===== src/rtl/rr_mux_nto1.sv =====
// N-to-1 valid/ready output port with round-robin arbitration and grant lock under
// backpressure; OUT_REG=1 adds a skid-free output register stage (1-cycle latency).

module rr_mux_lane #(
    parameter int W = 4
) (
    input  logic         gnt,
    input  logic         en,
    input  logic [W-1:0] pld,
    output logic         rdy,
    output logic [W-1:0] pld_m
);
    assign rdy   = gnt & en;
    assign pld_m = pld & {W{gnt}};
endmodule

module rr_mux_nto1 #(
    parameter int N       = 3,
    parameter int W       = 4,
    parameter bit OUT_REG = 1'b0,
    localparam int IW     = (N > 1) ? $clog2(N) : 1
) (
    input  logic          clk,
    input  logic          rst_n,
    input  logic [N-1:0]  vld_src,
    input  logic [N*W-1:0] pld_src,
    output logic [N-1:0]  rdy_src,
    output logic          vld_dst,
    output logic [W-1:0]  pld_dst,
    output logic [IW-1:0] idx_dst,
    input  logic          rdy_dst
);
    logic [IW-1:0]       ptr, lock_idx, arb_idx, gnt_idx, idx_sel;
    logic                lock, arb_any, en, src_xfer;
    logic [N-1:0]        gnt;
    logic [N-1:0][W-1:0] pld_m;
    logic [W-1:0]        pld_sel;

    // Scan from ptr upward with wrap; iterating downward lets the nearest hit win.
    always_comb begin
        int j;
        arb_idx = '0;
        arb_any = 1'b0;
        j       = 0;
        for (int off = N - 1; off >= 0; off--) begin
            j = (int'(ptr) + off) % N;
            if (vld_src[j]) begin
                arb_idx = IW'(j);
                arb_any = 1'b1;
            end
        end
    end

    assign gnt_idx = lock ? lock_idx : arb_idx;
    assign gnt     = arb_any ? (N'(1) << gnt_idx) : '0;
    assign idx_sel = arb_any ? gnt_idx : '0;

    generate
        for (genvar i = 0; i < N; i++) begin : g_lane
            rr_mux_lane #(.W(W)) u_lane (
                .gnt   (gnt[i]),
                .en    (en),
                .pld   (pld_src[i*W +: W]),
                .rdy   (rdy_src[i]),
                .pld_m (pld_m[i])
            );
        end
    endgenerate

    always_comb begin
        pld_sel = '0;
        for (int i = 0; i < N; i++) pld_sel = pld_sel | pld_m[i];
    end

    assign src_xfer = |(vld_src & rdy_src);

    always_ff @(posedge clk or negedge rst_n) begin
        if (!rst_n) begin
            ptr <= '0;
        end else if (src_xfer) begin
            ptr <= (gnt_idx == IW'(N - 1)) ? '0 : gnt_idx + IW'(1);
        end
    end

    // Lock pins the offered beat during a combinational-path stall.
    always_ff @(posedge clk or negedge rst_n) begin
        if (!rst_n) begin
            lock     <= 1'b0;
            lock_idx <= '0;
        end else if (src_xfer) begin
            lock <= 1'b0;
        end else if (!OUT_REG && arb_any && !rdy_dst) begin
            lock     <= 1'b1;
            lock_idx <= gnt_idx;
        end
    end

    generate
        if (OUT_REG) begin : g_reg
            logic          vld_q;
            logic [W-1:0]  pld_q;
            logic [IW-1:0] idx_q;

            assign en = !vld_q || rdy_dst;

            always_ff @(posedge clk or negedge rst_n) begin
                if (!rst_n) begin
                    vld_q <= 1'b0;
                    pld_q <= '0;
                    idx_q <= '0;
                end else if (en) begin
                    vld_q <= arb_any;
                    if (arb_any) begin
                        pld_q <= pld_sel;
                        idx_q <= idx_sel;
                    end
                end
            end

            assign vld_dst = vld_q;
            assign pld_dst = pld_q;
            assign idx_dst = idx_q;
        end else begin : g_comb
            assign en      = rdy_dst;
            assign vld_dst = arb_any;
            assign pld_dst = pld_sel;
            assign idx_dst = idx_sel;
        end
    endgenerate
endmodule


===== config.mk =====
export PLATFORM = ihp-sg13g2
export DESIGN_NAME = rr_mux_nto1
export DESIGN_NICKNAME = d
export VERILOG_FILES = /design/src/rtl/rr_mux_nto1.sv
export SDC_FILE = /design/constraint.sdc
export NUM_CORES = 1
export LEC_CHECK = 0
export BUFFER_PORTS_ARGS = -buffer_cell sg13g2_buf_2
export CAP_MARGIN = 20
export CORE_AREA = 18 18 81 84
export CTS_BUF_LIST = sg13g2_buf_16
export CTS_CLUSTER_DIAMETER = 200
export DETAILED_ROUTE_END_ITERATION = 10
export DIE_AREA = 0 0 99 102
export GPL_TIMING_DRIVEN = 0
export PLACE_DENSITY_LB_ADDON = 0.3
export SLEW_MARGIN = 5
export SYNTH_ARGS = -nofsm -noshare
export SYNTH_HDL_FRONTEND = slang
export SYNTH_HIERARCHICAL = 1
export SYNTH_SLANG_ARGS = --single-unit

===== constraint.sdc =====
create_clock -name clk -period 1.4 [get_ports clk]
set_input_delay 0.07 -clock clk [delete_from_list [all_inputs] [get_ports clk]]
set_output_delay 0.07 -clock clk [all_outputs]
set_load 0.01 [all_outputs]

==> flow_summary.toml, run 1 <==
[finish]
fin_nets = 135
drive_gt1_share_pct = 39.7
utilization_pct = 35.1
diodes = 0
syn2layout_area_growth_pct = 75.2

[setup_path]
rr_worst_depth = 11
worstPathCellList = "buf_8 -> nand2b_1 -> nand2_1 -> a221oi_1 -> buf_2 -> nand2_2 -> nor2b_2 -> and2_1 -> buf_1 -> buf_1 -> buf_1 -> buf_1 -> buf_1 -> buf_2"
crit_path_start_kind = "flop"
cp_slowest_cell = "dfrbpq_2"
rrSetupSlack_ns = -0.14
crit_end = "rdy_src[1]"
critPathMaxFanout = 4
cpMostUsedCell = "buf_1"
r2r_start = "ptr[1]$_DFFE_PN0P_"
r2r-end = "lock_idx[0]$_DFFE_PN0P_"
max_stage_delay_ns = 0.19
critPathLaunch = "ptr[1]$_DFFE_PN0P_"
arrival_ns = 1.48
worst_ep_required_time_ns = 1.33
cp-end-kind = "output port"
path_class = "reg -> out"

[outcome]
violations = "setup timing"
status = "complete, but fails checks"

[sta]
max_slew_margin_pct = 87.5
setup_viol_count_final = 10
rsz0062_at_grt = "true"
finalMaxSlewViolations = 0
whs_ns = 0.167
hold_viol_final = 0
fmax_mhz = 644
fin_crit_ns = 1.55
fin_crit_sh_pct = 111
worstMarginPinSlew_ns = 0.313
timing.final.ws_setup_ns = -0.153
drv_fanout = 0
finClkSkew_ns = 0.000196

[placed_design]
dpl.hpwl_um = 1800
port_buffers = 27
place_congestion = 0.549
place_ws_ns = -0.294

[yosys]
netlist_area_um2 = 804
synth_nets = 82
yosys_warnings = 6
synthCells = 64
synthTopCellsByArea = "dfrbpq_1 30%, and2_1 20%, nand2_1 7.2%"
synth-seq-cells = 5
yosys.area.top_type = "dfrbpq_1"
synth_commonest_cells = "18 x and2_1, 8 x nand2_1, 6 x inv_1, 5 x dfrbpq_1"
synthFlopType = "dfrbpq_1"
avgSynthCellArea_um2 = 12.6
synth_top_area_share_pct = 30.5
synth-seq-area-share_pct = 30.5
synth_cell_types = 17
synth_most_common_cell = "and2_1"

[grt]
grt_use_total_pct = 3.24
use_metal2_pct = 7.85
grt_pass1_wl_um = 3570
grt_pass1_vias = 568
overflow = 0
grt_max_degree = 7
antenna_found_initial = 0
metal4_usage_pct = 0
gr-usage-metal3_pct = 5.35
grt-busiest-layer = "Metal2"

[clock_tree]
cts.clk_slew.worst_paths_ns = 0.02
clkSinkCount = 5
insertion_delay_ns = 0.12
cts_root_buf = "buf_16"
cts_buffers = 3
cts_buffer_depth = 2
htreeDepth = 1
tritoncts = "done"

[pwr]
ir_drop_mv = 3.64
p_switching_uw = 415
p_leak_uw = 0.172
switching_share_pct = 29.1
p_int_uw = 1010
clkPwrFrac_pct = 26.4
seqPwrFrac_pct = 23.4
power_density_mw_per_mm2 = 1020
power_frac_comb_pct = 50.1

[die]
num_rows = 17
nWellTaps = 0
core_area_mm2 = 0.00401
start_util_pct = 20.0
die_h_um = 102
die_area_mm2 = 0.0101
die_x_um = 99
num_io_pins = 28

[detailed_routing]
vias = 552
drt_first_pass_iters = 4
route.detailed.drc = 0
ant_nets = 0
wire_per_inst_um = 21.0
drt_iter0_drc = 20
via_per_inst = 4.76
wl_um = 2430

[job]
drv_cap = 0

[hold_path]
hold_class = "in -> async"
## critical path, delay by kind of cell (launching register included)
kind / cells / cell delay, ns
buffers and inverters: 8 / 0.63
AO/OA/AOI/OAI: 1 / 0.14
flip-flops: 1 / 0.19
AND/OR/NAND/NOR: 5 / 0.40
## state kept, by name, summed over array words and instances, names as in the netlist
name / flops
lock: 1
ptr: 2
lock_idx: 2
## cell usage in the layout, fill, tap and decap left out, drive strengths merged
master	netlist	routed
nor3	4	4
nand3	1	1
mux2	2	2
nor2b	1	1
or3	4	4
inv	6	7
nand2b	2	2
a22oi	1	1
a21oi	1	1
buf	0	51
a221oi	2	2
nor2	3	3
nand2	8	8
a21o	1	1
o21ai	4	4
nor4	1	1
dfrbpq	5	5
and2	18	18
## per-stage QoR
stage | power, µW | TNS (ns) | area (µm²) | instances
final | 1430 | -0.590 | 1410 | 116
after floorplan | 662 | -0.0564 | 815 | 64
after global placement | 850 | -1.02 | 1060 | 91
after CTS | 1350 | -0.454 | 1320 | 107
after global routing | 1520 | -1.79 | 1410 | 116
after detailed placement | 857 | -1.21 | 1060 | 91
## logic make-up (layout without fill, tap and decap cells)
group,after synthesis,in the layout,share of synthesized area (%)
AO/OA/AOI/OAI,9,9,12.2
buffers and inverters,6,58,4.06
flip-flops,5,5,30.5
multiplexers,2,2,4.97
AND/OR/NAND/NOR,42,42,48.3
## how the worst min path moves through the flow
| stage | cells past startpoint | slack [ns] | to |
|---|---|---|---|
| floorplan | 0 | 0.17 | lock$_DFFE_PN0P_ |
| global placement | 1 | 0.29 | lock_idx[0]$_DFFE_PN0P_ |
| detailed placement | 1 | 0.29 | lock_idx[0]$_DFFE_PN0P_ |
| CTS | 1 | 0.17 | lock_idx[0]$_DFFE_PN0P_ |
| global route | 1 | 0.17 | lock_idx[0]$_DFFE_PN0P_ |
| finish | 1 | 0.17 | ptr[1]$_DFFE_PN0P_ |
## metal layers
metal,vias to the layer above,routed length (µm)
Metal3,6,1090
Metal4,0,36
Metal5,-,0
Metal1,322,-
Metal2,224,1310
## area by class of cell
| type | count | area, µm² |
|---|---|---|
| Clock buffer | 3 | 136 |
| Clock inverter | 1 | 5.44 |
| Fill cell | 276 | 2600 |
| Inverter | 6 | 32.7 |
| Multi-Input combinational cell | 53 | 550 |
| Sequential cell | 5 | 247 |
| Timing Repair Buffer | 48 | 437 |
## timing repair
action                     in CTS  in global routing
resized for setup               6                  5
hold buffers                    0                  0
setup endpoints to repair      11                  9
pin swaps                       8                 10
setup buffers                  16                 13
## power by group through the flow
stage | registers, µW | clock network, µW | logic (µW)
floorplan | 322 | 0 | 340
global placement | 337 | 0 | 513
detailed placement | 337 | 0 | 520
CTS | 335 | 381 | 636
global route | 342 | 392 | 789
finish | 335 | 378 | 717
(Power assumes the default switching activity.)
==> run 2, diff against run 1 <==
Settings changed: REMOVE_ABC_BUFFERS set to 1.
Clock period 1.4 ns to 1.3 ns, I/O delays scaled along.
==> run 2 against run 1 <==
  * The run still ends with setup timing unresolved
  * Clock power is 7.4% higher
  * Critical path depth fell by 1
  * Utilization rose by 1.5 points
  * Die area did not move
  * Sequential share of layout area fell by 0.61 points
  * Count of clock-buffer cells in the layout unchanged
  * Combinational power grew 12%
  * Sequential power grew 11%
==> flow_summary.toml, run 2 (synthesized netlist as in run 1, its figures left out) <==
[outcome]
status = "complete, but fails checks"
violations = "setup timing"

[pwr]
clkPwrFrac_pct = 25.7
switching_share_pct = 29.8
seqPwrFrac_pct = 23.5
p_leak_uw = 0.167
ir_drop_mv = 9.37
power_density_mw_per_mm2 = 1070
p_int_uw = 1110
power_frac_comb_pct = 50.8
p_switching_uw = 471
power_uw = 1580

[detailed_routing]
vias = 589
top_layer = "Metal3"
wl_metal3_um = 1160
route.detailed.drc = 0
ant_nets = 0
wire_per_inst_um = 20.9
wl_metal2_um = 1390
wl_metal4_um = 0
wl_um = 2550
drt_iter0_drc = 16
drt_first_pass_iters = 3
via_per_inst = 4.83

[clock_tree]
htreeDepth = 1
tritoncts = "done"
insertion_delay_ns = 0.12
cts_buffer_depth = 2
cts_root_buf = "buf_16"
cts.clk_slew.worst_paths_ns = 0.02
cts_buffers = 3
clkSinkCount = 5
cts-hold-fix-buffers = 0

[setup_path]
max_stage_delay_ns = 0.20
crit_buf_inv = 8
cp_slowest_cell = "dfrbpq_1"
cpMostUsedCell = "buf_1"
critPathMaxFanout = 5
path_class = "reg -> out"
cp-end-kind = "output port"
arrival_ns = 1.43
rrSetupSlack_ns = -0.18
worstPathCellList = "nand2b_1 -> nor3_2 -> a221oi_1 -> buf_2 -> nor3_2 -> and2_1 -> buf_1 -> buf_1 -> buf_1 -> buf_1 -> buf_1 -> buf_1 -> buf_2"
crit_family = "buffers and inverters"
worst_ep_required_time_ns = 1.24
crit_path_start_kind = "flop"

[sta]
timing.final.ws_setup_ns = -0.192
max_slew_margin_pct = 88.4
finalMaxSlewViolations = 0
finClkSkew_ns = 0.000946
hold_viol_final = 0
worstMarginPinSlew_ns = 0.291
setup_viol_count_final = 10
fmax_mhz = 670
fin_crit_ns = 1.49
setup_tns_ns = -1.17
fin_crit_sh_pct = 115
rsz0062_at_grt = "true"
drv_fanout = 0

[finish]
fillers = 282
regArea_um2 = 249
design_area_mm2 = 0.00147
syn2layout_area_growth_pct = 82.8
diodes = 0
multiInputGateArea_um2 = 564
drive_gt1_share_pct = 41.8
layout_common_cells = "32 x buf_2, 20 x buf_1, 17 x and2_1"
reg.largest.list = "lock_idx: 2 flops, ptr: 2 flops, lock: 1 flops"
fin_nets = 141
instances_no_fill = 122
final_common_cell = "buf_2"

[die]
die_area_mm2 = 0.0101
start_util_pct = 20.0
die_x_um = 99
die_h_um = 102
nWellTaps = 0
num_rows = 17
num_io_pins = 28
core_area_mm2 = 0.00401

[grt]
antenna_found_initial = 0
overflow = 0
grt_use_total_pct = 3.50
grt_pass1_wl_um = 3880
grt_pass1_vias = 606
grt_max_degree = 7

[hold_path]
hold_class = "in -> reg"

[placed_design]
place_ws_ns = -0.436
placedCellCount = 91
place_congestion = 0.559
placedInstanceArea_mm2 = 0.00105
dpl.hpwl_um = 1870
port_buffers = 27

[job]
drv_cap = 0
==> run 2: stage by stage <==
| stage | util [%] | hold WS, ns |
|---|---|---|
| final | 36.7 | 0.154 |
| after global routing | 36.7 | 0.171 |
| after CTS | 33.3 | 0.152 |
| after detailed placement | 26.2 | 0.279 |
| after global placement | 26.2 | 0.272 |
| after floorplan | - | 0.162 |
==> run 2: worst register-to-register path, stage delays in order (launching register included) <==
cell	delay, ns
dfrbpq_2	0.19
a21o_1	0.11
a221oi_1	0.16
mux2_2	0.19
nor3_2	0.04
and2_1	0.10
a22oi_1	0.11
nand2_2	0.09
nor4_2	0.16
mux2_2	0.22
==> run 2: final cells by class <==
type | count | area share [%]
flip-flops and latches | 5 | 16.9
clock inverters | 1 | 0.370
clock buffers | 3 | 9.26
multi-input cells | 53 | 38.4
repair buffers | 54 | 32.8
inverters | 6 | 2.22
==> run 2: metal layers <==
| metal | track usage, % | up-vias |
|---|---|---|
| Metal2 | 8.51 | 255 |
| Metal4 | 0 | 0 |
| Metal1 | - | 334 |
| Metal3 | 5.76 | 0 |
| Metal5 | 0 | - |
==> run 2: worst paths after layout <==
kind                       cells after the start                 endpoint               startpoint
hold / removal                                 3  lock_idx[1]$_DFFE_PN0P_               vld_src[2]
setup / recovery                              13               rdy_src[2]       ptr[0]$_DFFE_PN0P_
setup reg to reg                               9  lock_idx[0]$_DFFE_PN0P_       ptr[1]$_DFFE_PN0P_
min in group asynchronous                      1         lock$_DFFE_PN0P_                    rst_n
hold reg to reg                                2  lock_idx[1]$_DFFE_PN0P_  lock_idx[1]$_DFFE_PN0P_
max in group asynchronous                      1       ptr[1]$_DFFE_PN0P_                    rst_n
==> run 2: repair_timing <==
action                                  in CTS  in global routing
setup buffers                               19                 23
pin swaps                                   14                 10
gates cloned                                 0                  0
resized for setup                            9                 10
endpoints found under the setup margin      12                 11
==> run 2: power groups by stage <==
stage          Sequential [µW]  Combinational (µW)  Clock [µW]
2_1_floorplan              347                 358           0
3_3_place_gp               364                 544           0
3_5_place_dp               364                 551           0
4_1_cts                    366                 679         410
5_1_grt                    377                 880         422
6_report                   371                 801         406
==> run 3, diff against run 2 <==
Settings changed: SYNTH_HIERARCHICAL 1 to unset.
==> run 3 against run 2 <==
  * The flow now finishes without violations
  * Clock power rose by 1%
  * First-iteration DRC count rose by 50%
  * Sequential share of layout area rose by 1.1 points
  * Via count rose by 2.0%
  * Count of clock-buffer cells in the layout did not move
  * Sequential power fell by 4%
  * Combinational power fell by 18%
==> flow_summary.toml, run 3 <==
[outcome]
status = "finished, final reports clean"

[sta]
finClkSkew_ns = 0.000458
max_slew_margin_pct = 88.8
fin_crit_ns = 1.19
setup_viol_count_final = 0
hold_viol_final = 0
setup_tns_ns = 0
drv_fanout = 0
finalMaxSlewViolations = 0
fin_crit_sh_pct = 91.3
worstMarginPinSlew_ns = 0.281
fmax_mhz = 843

[setup_path]
r2r_start = "ptr[0]$_DFFE_PN0P_"
critPathMaxFanout = 6
cp_slowest_cell = "dfrbpq_2"
cp-end-kind = "output port"
path_class = "reg -> out"
worst_ep_required_time_ns = 1.24
max_stage_delay_ns = 0.19
critPathLaunch = "lock$_DFFE_PN0P_"
worstPathCellList = "buf_2 -> nor2b_1 -> a22oi_1 -> o21ai_1 -> buf_1 -> nand2b_2 -> nor3_1 -> buf_2"
cpMostUsedCell = "buf_2"
crit_path_start_kind = "flop"
arrival_ns = 1.12

[die]
die_area_mm2 = 0.0101
nWellTaps = 0
die_x_um = 99
num_io_pins = 28
num_rows = 17
die_h_um = 102
start_util_pct = 23.4
core_area_mm2 = 0.00401

[hold_path]
hold_class = "in -> async"

[placed_design]
port_buffers = 27
placedCellCount = 101
dpl.hpwl_um = 1970
place_congestion = 0.569

[detailed_routing]
wire_per_inst_um = 21.8
via_per_inst = 5.32
wl_um = 2460
ant_nets = 0
drt_iter0_drc = 24
route.detailed.drc = 0
drt_first_pass_iters = 3
vias = 601

[finish]
drive_gt1_share_pct = 37.2
layout_common_cells = "30 x buf_2, 14 x inv_1, 10 x o21ai_1"
reg.largest.list = "lock_idx: 2 flops, ptr: 2 flops, lock: 1 flops"
fin_nets = 132
syn2layout_area_growth_pct = 46.7
final_common_cell = "buf_2"
diodes = 0
fillers = 274
instances_no_fill = 113
utilization_pct = 34.4

[grt]
overflow = 0
grt_pass1_vias = 611
grt_max_degree = 9
antenna_found_initial = 0
use_metal2_pct = 8.23
grt-busiest-layer = "Metal2"
grt_pass1_wl_um = 3970
metal4_usage_pct = 0
gr-usage-metal3_pct = 6.35
grt_use_total_pct = 3.61

[yosys]
synth-seq-cells = 5
synth-seq-area-share_pct = 26.1
synthTopCellsByArea = "dfrbpq_1 26%, mux2_1 9.7%, o21ai_1 9.7%"
yosys_warnings = 1
synth_most_common_cell = "inv_1"
synth_top_area_share_pct = 26.1
netlist_area_um2 = 940
synth_commonest_cells = "13 x inv_1, 10 x o21ai_1, 6 x nand2_1"
avgSynthCellArea_um2 = 12.4
synthFlopType = "dfrbpq_1"
synthCells = 76
yosys.area.top_type = "dfrbpq_1"
synth_cell_types = 25

[clock_tree]
cts_buffer_depth = 2
cts_root_buf = "buf_16"
insertion_delay_ns = 0.12
htreeDepth = 1
clkSinkCount = 5
cts.clk_slew.worst_paths_ns = 0.02
cts-hold-fix-buffers = 0
tritoncts = "done"
cts_buffers = 3

[job]
drv_cap = 0

[pwr]
power_density_mw_per_mm2 = 1030
p_leak_uw = 0.173
ir_drop_mv = 4.81
power_uw = 1420
run 3: changes by cell type in the layout (fill, tap and decap cells not counted), sizes merged, moves of 2 or more:
cell / before / now
and2: 18 / 4
buf: 57 / 42
inv: 7 / 14
mux2: 2 / 6
nand2: 8 / 6
nand4: 0 / 4
nor2b: 1 / 6
nor3: 4 / 1
o21ai: 4 / 10
or3: 4 / 1
run 3: final cells by class:
type	instances	area [µm²]	share of cell area, %
multi-input cells	52	564	40.9
repair buffers	39	354	25.7
flip-flops and latches	5	249	18.0
clock buffers	3	136	9.87
inverters	13	70.8	5.13
clock inverters	1	5.44	0.395
run 3: logic make-up (layout without fill, tap and decap cells):
kind of cell	count (synthesis)	after routing	synth area share, %
AO/OA/AOI/OAI	15	15	16.4
buffers and inverters	19	56	14.7
flip-flops	5	5	26.1
multiplexers	6	6	11.8
AND/OR/NAND/NOR	31	31	31.1
run 3: critical path, delay by kind of cell (launching register included):
family | cells | cell delay [ns]
simple gates | 3 | 0.33
flops | 1 | 0.19
buf+inv | 3 | 0.33
compound gates | 2 | 0.17
run 3: final timing paths:
check                                     endpoint  slack [ns]  depth (start not counted)
min                             ptr[0]$_DFFE_PN0P_        0.17                          1
min reg2reg                lock_idx[0]$_DFFE_PN0P_        0.28                          2
max reg2reg                       lock$_DFFE_PN0P_        0.18                          7
max                                     rdy_src[1]        0.11                          8
max in group asynchronous         lock$_DFFE_PN0P_        1.11                          1
min in group clk                ptr[1]$_DFFE_PN0P_        0.22                          3
run 3: metal layers:
layer / wire, µm / vias to the layer above
Metal5: 0 / -
Metal4: 0 / 0
Metal3: 1310 / 0
Metal2: 1150 / 271
Metal1: - / 330
run 3: per-stage QoR:
step	setup slack, ns	hold WS [ns]	cell area, µm²
final	0.114	0.168	1380
after global routing	-0.0162	0.173	1380
after CTS	0.0303	0.171	1310
after detailed placement	-0.0530	0.277	1150
after global placement	-0.355	0.276	1120
after floorplan	-0.0517	0.162	873
run 3: power by group:
part	internal [µW]	switching (µW)	total (µW)
combinational	344	309	653
clock	337	73.8	411
sequential	314	40.1	355
total	995	423	1420
run 3: what timing repair did:
| item | in CTS | in global routing |
|---|---|---|
| cloned | 0 | 0 |
| setup buffers | 1 | 7 |
| endpoints found under the setup margin | 7 | 10 |
| pin swaps | 0 | 4 |
| resized for setup | 4 | 5 |
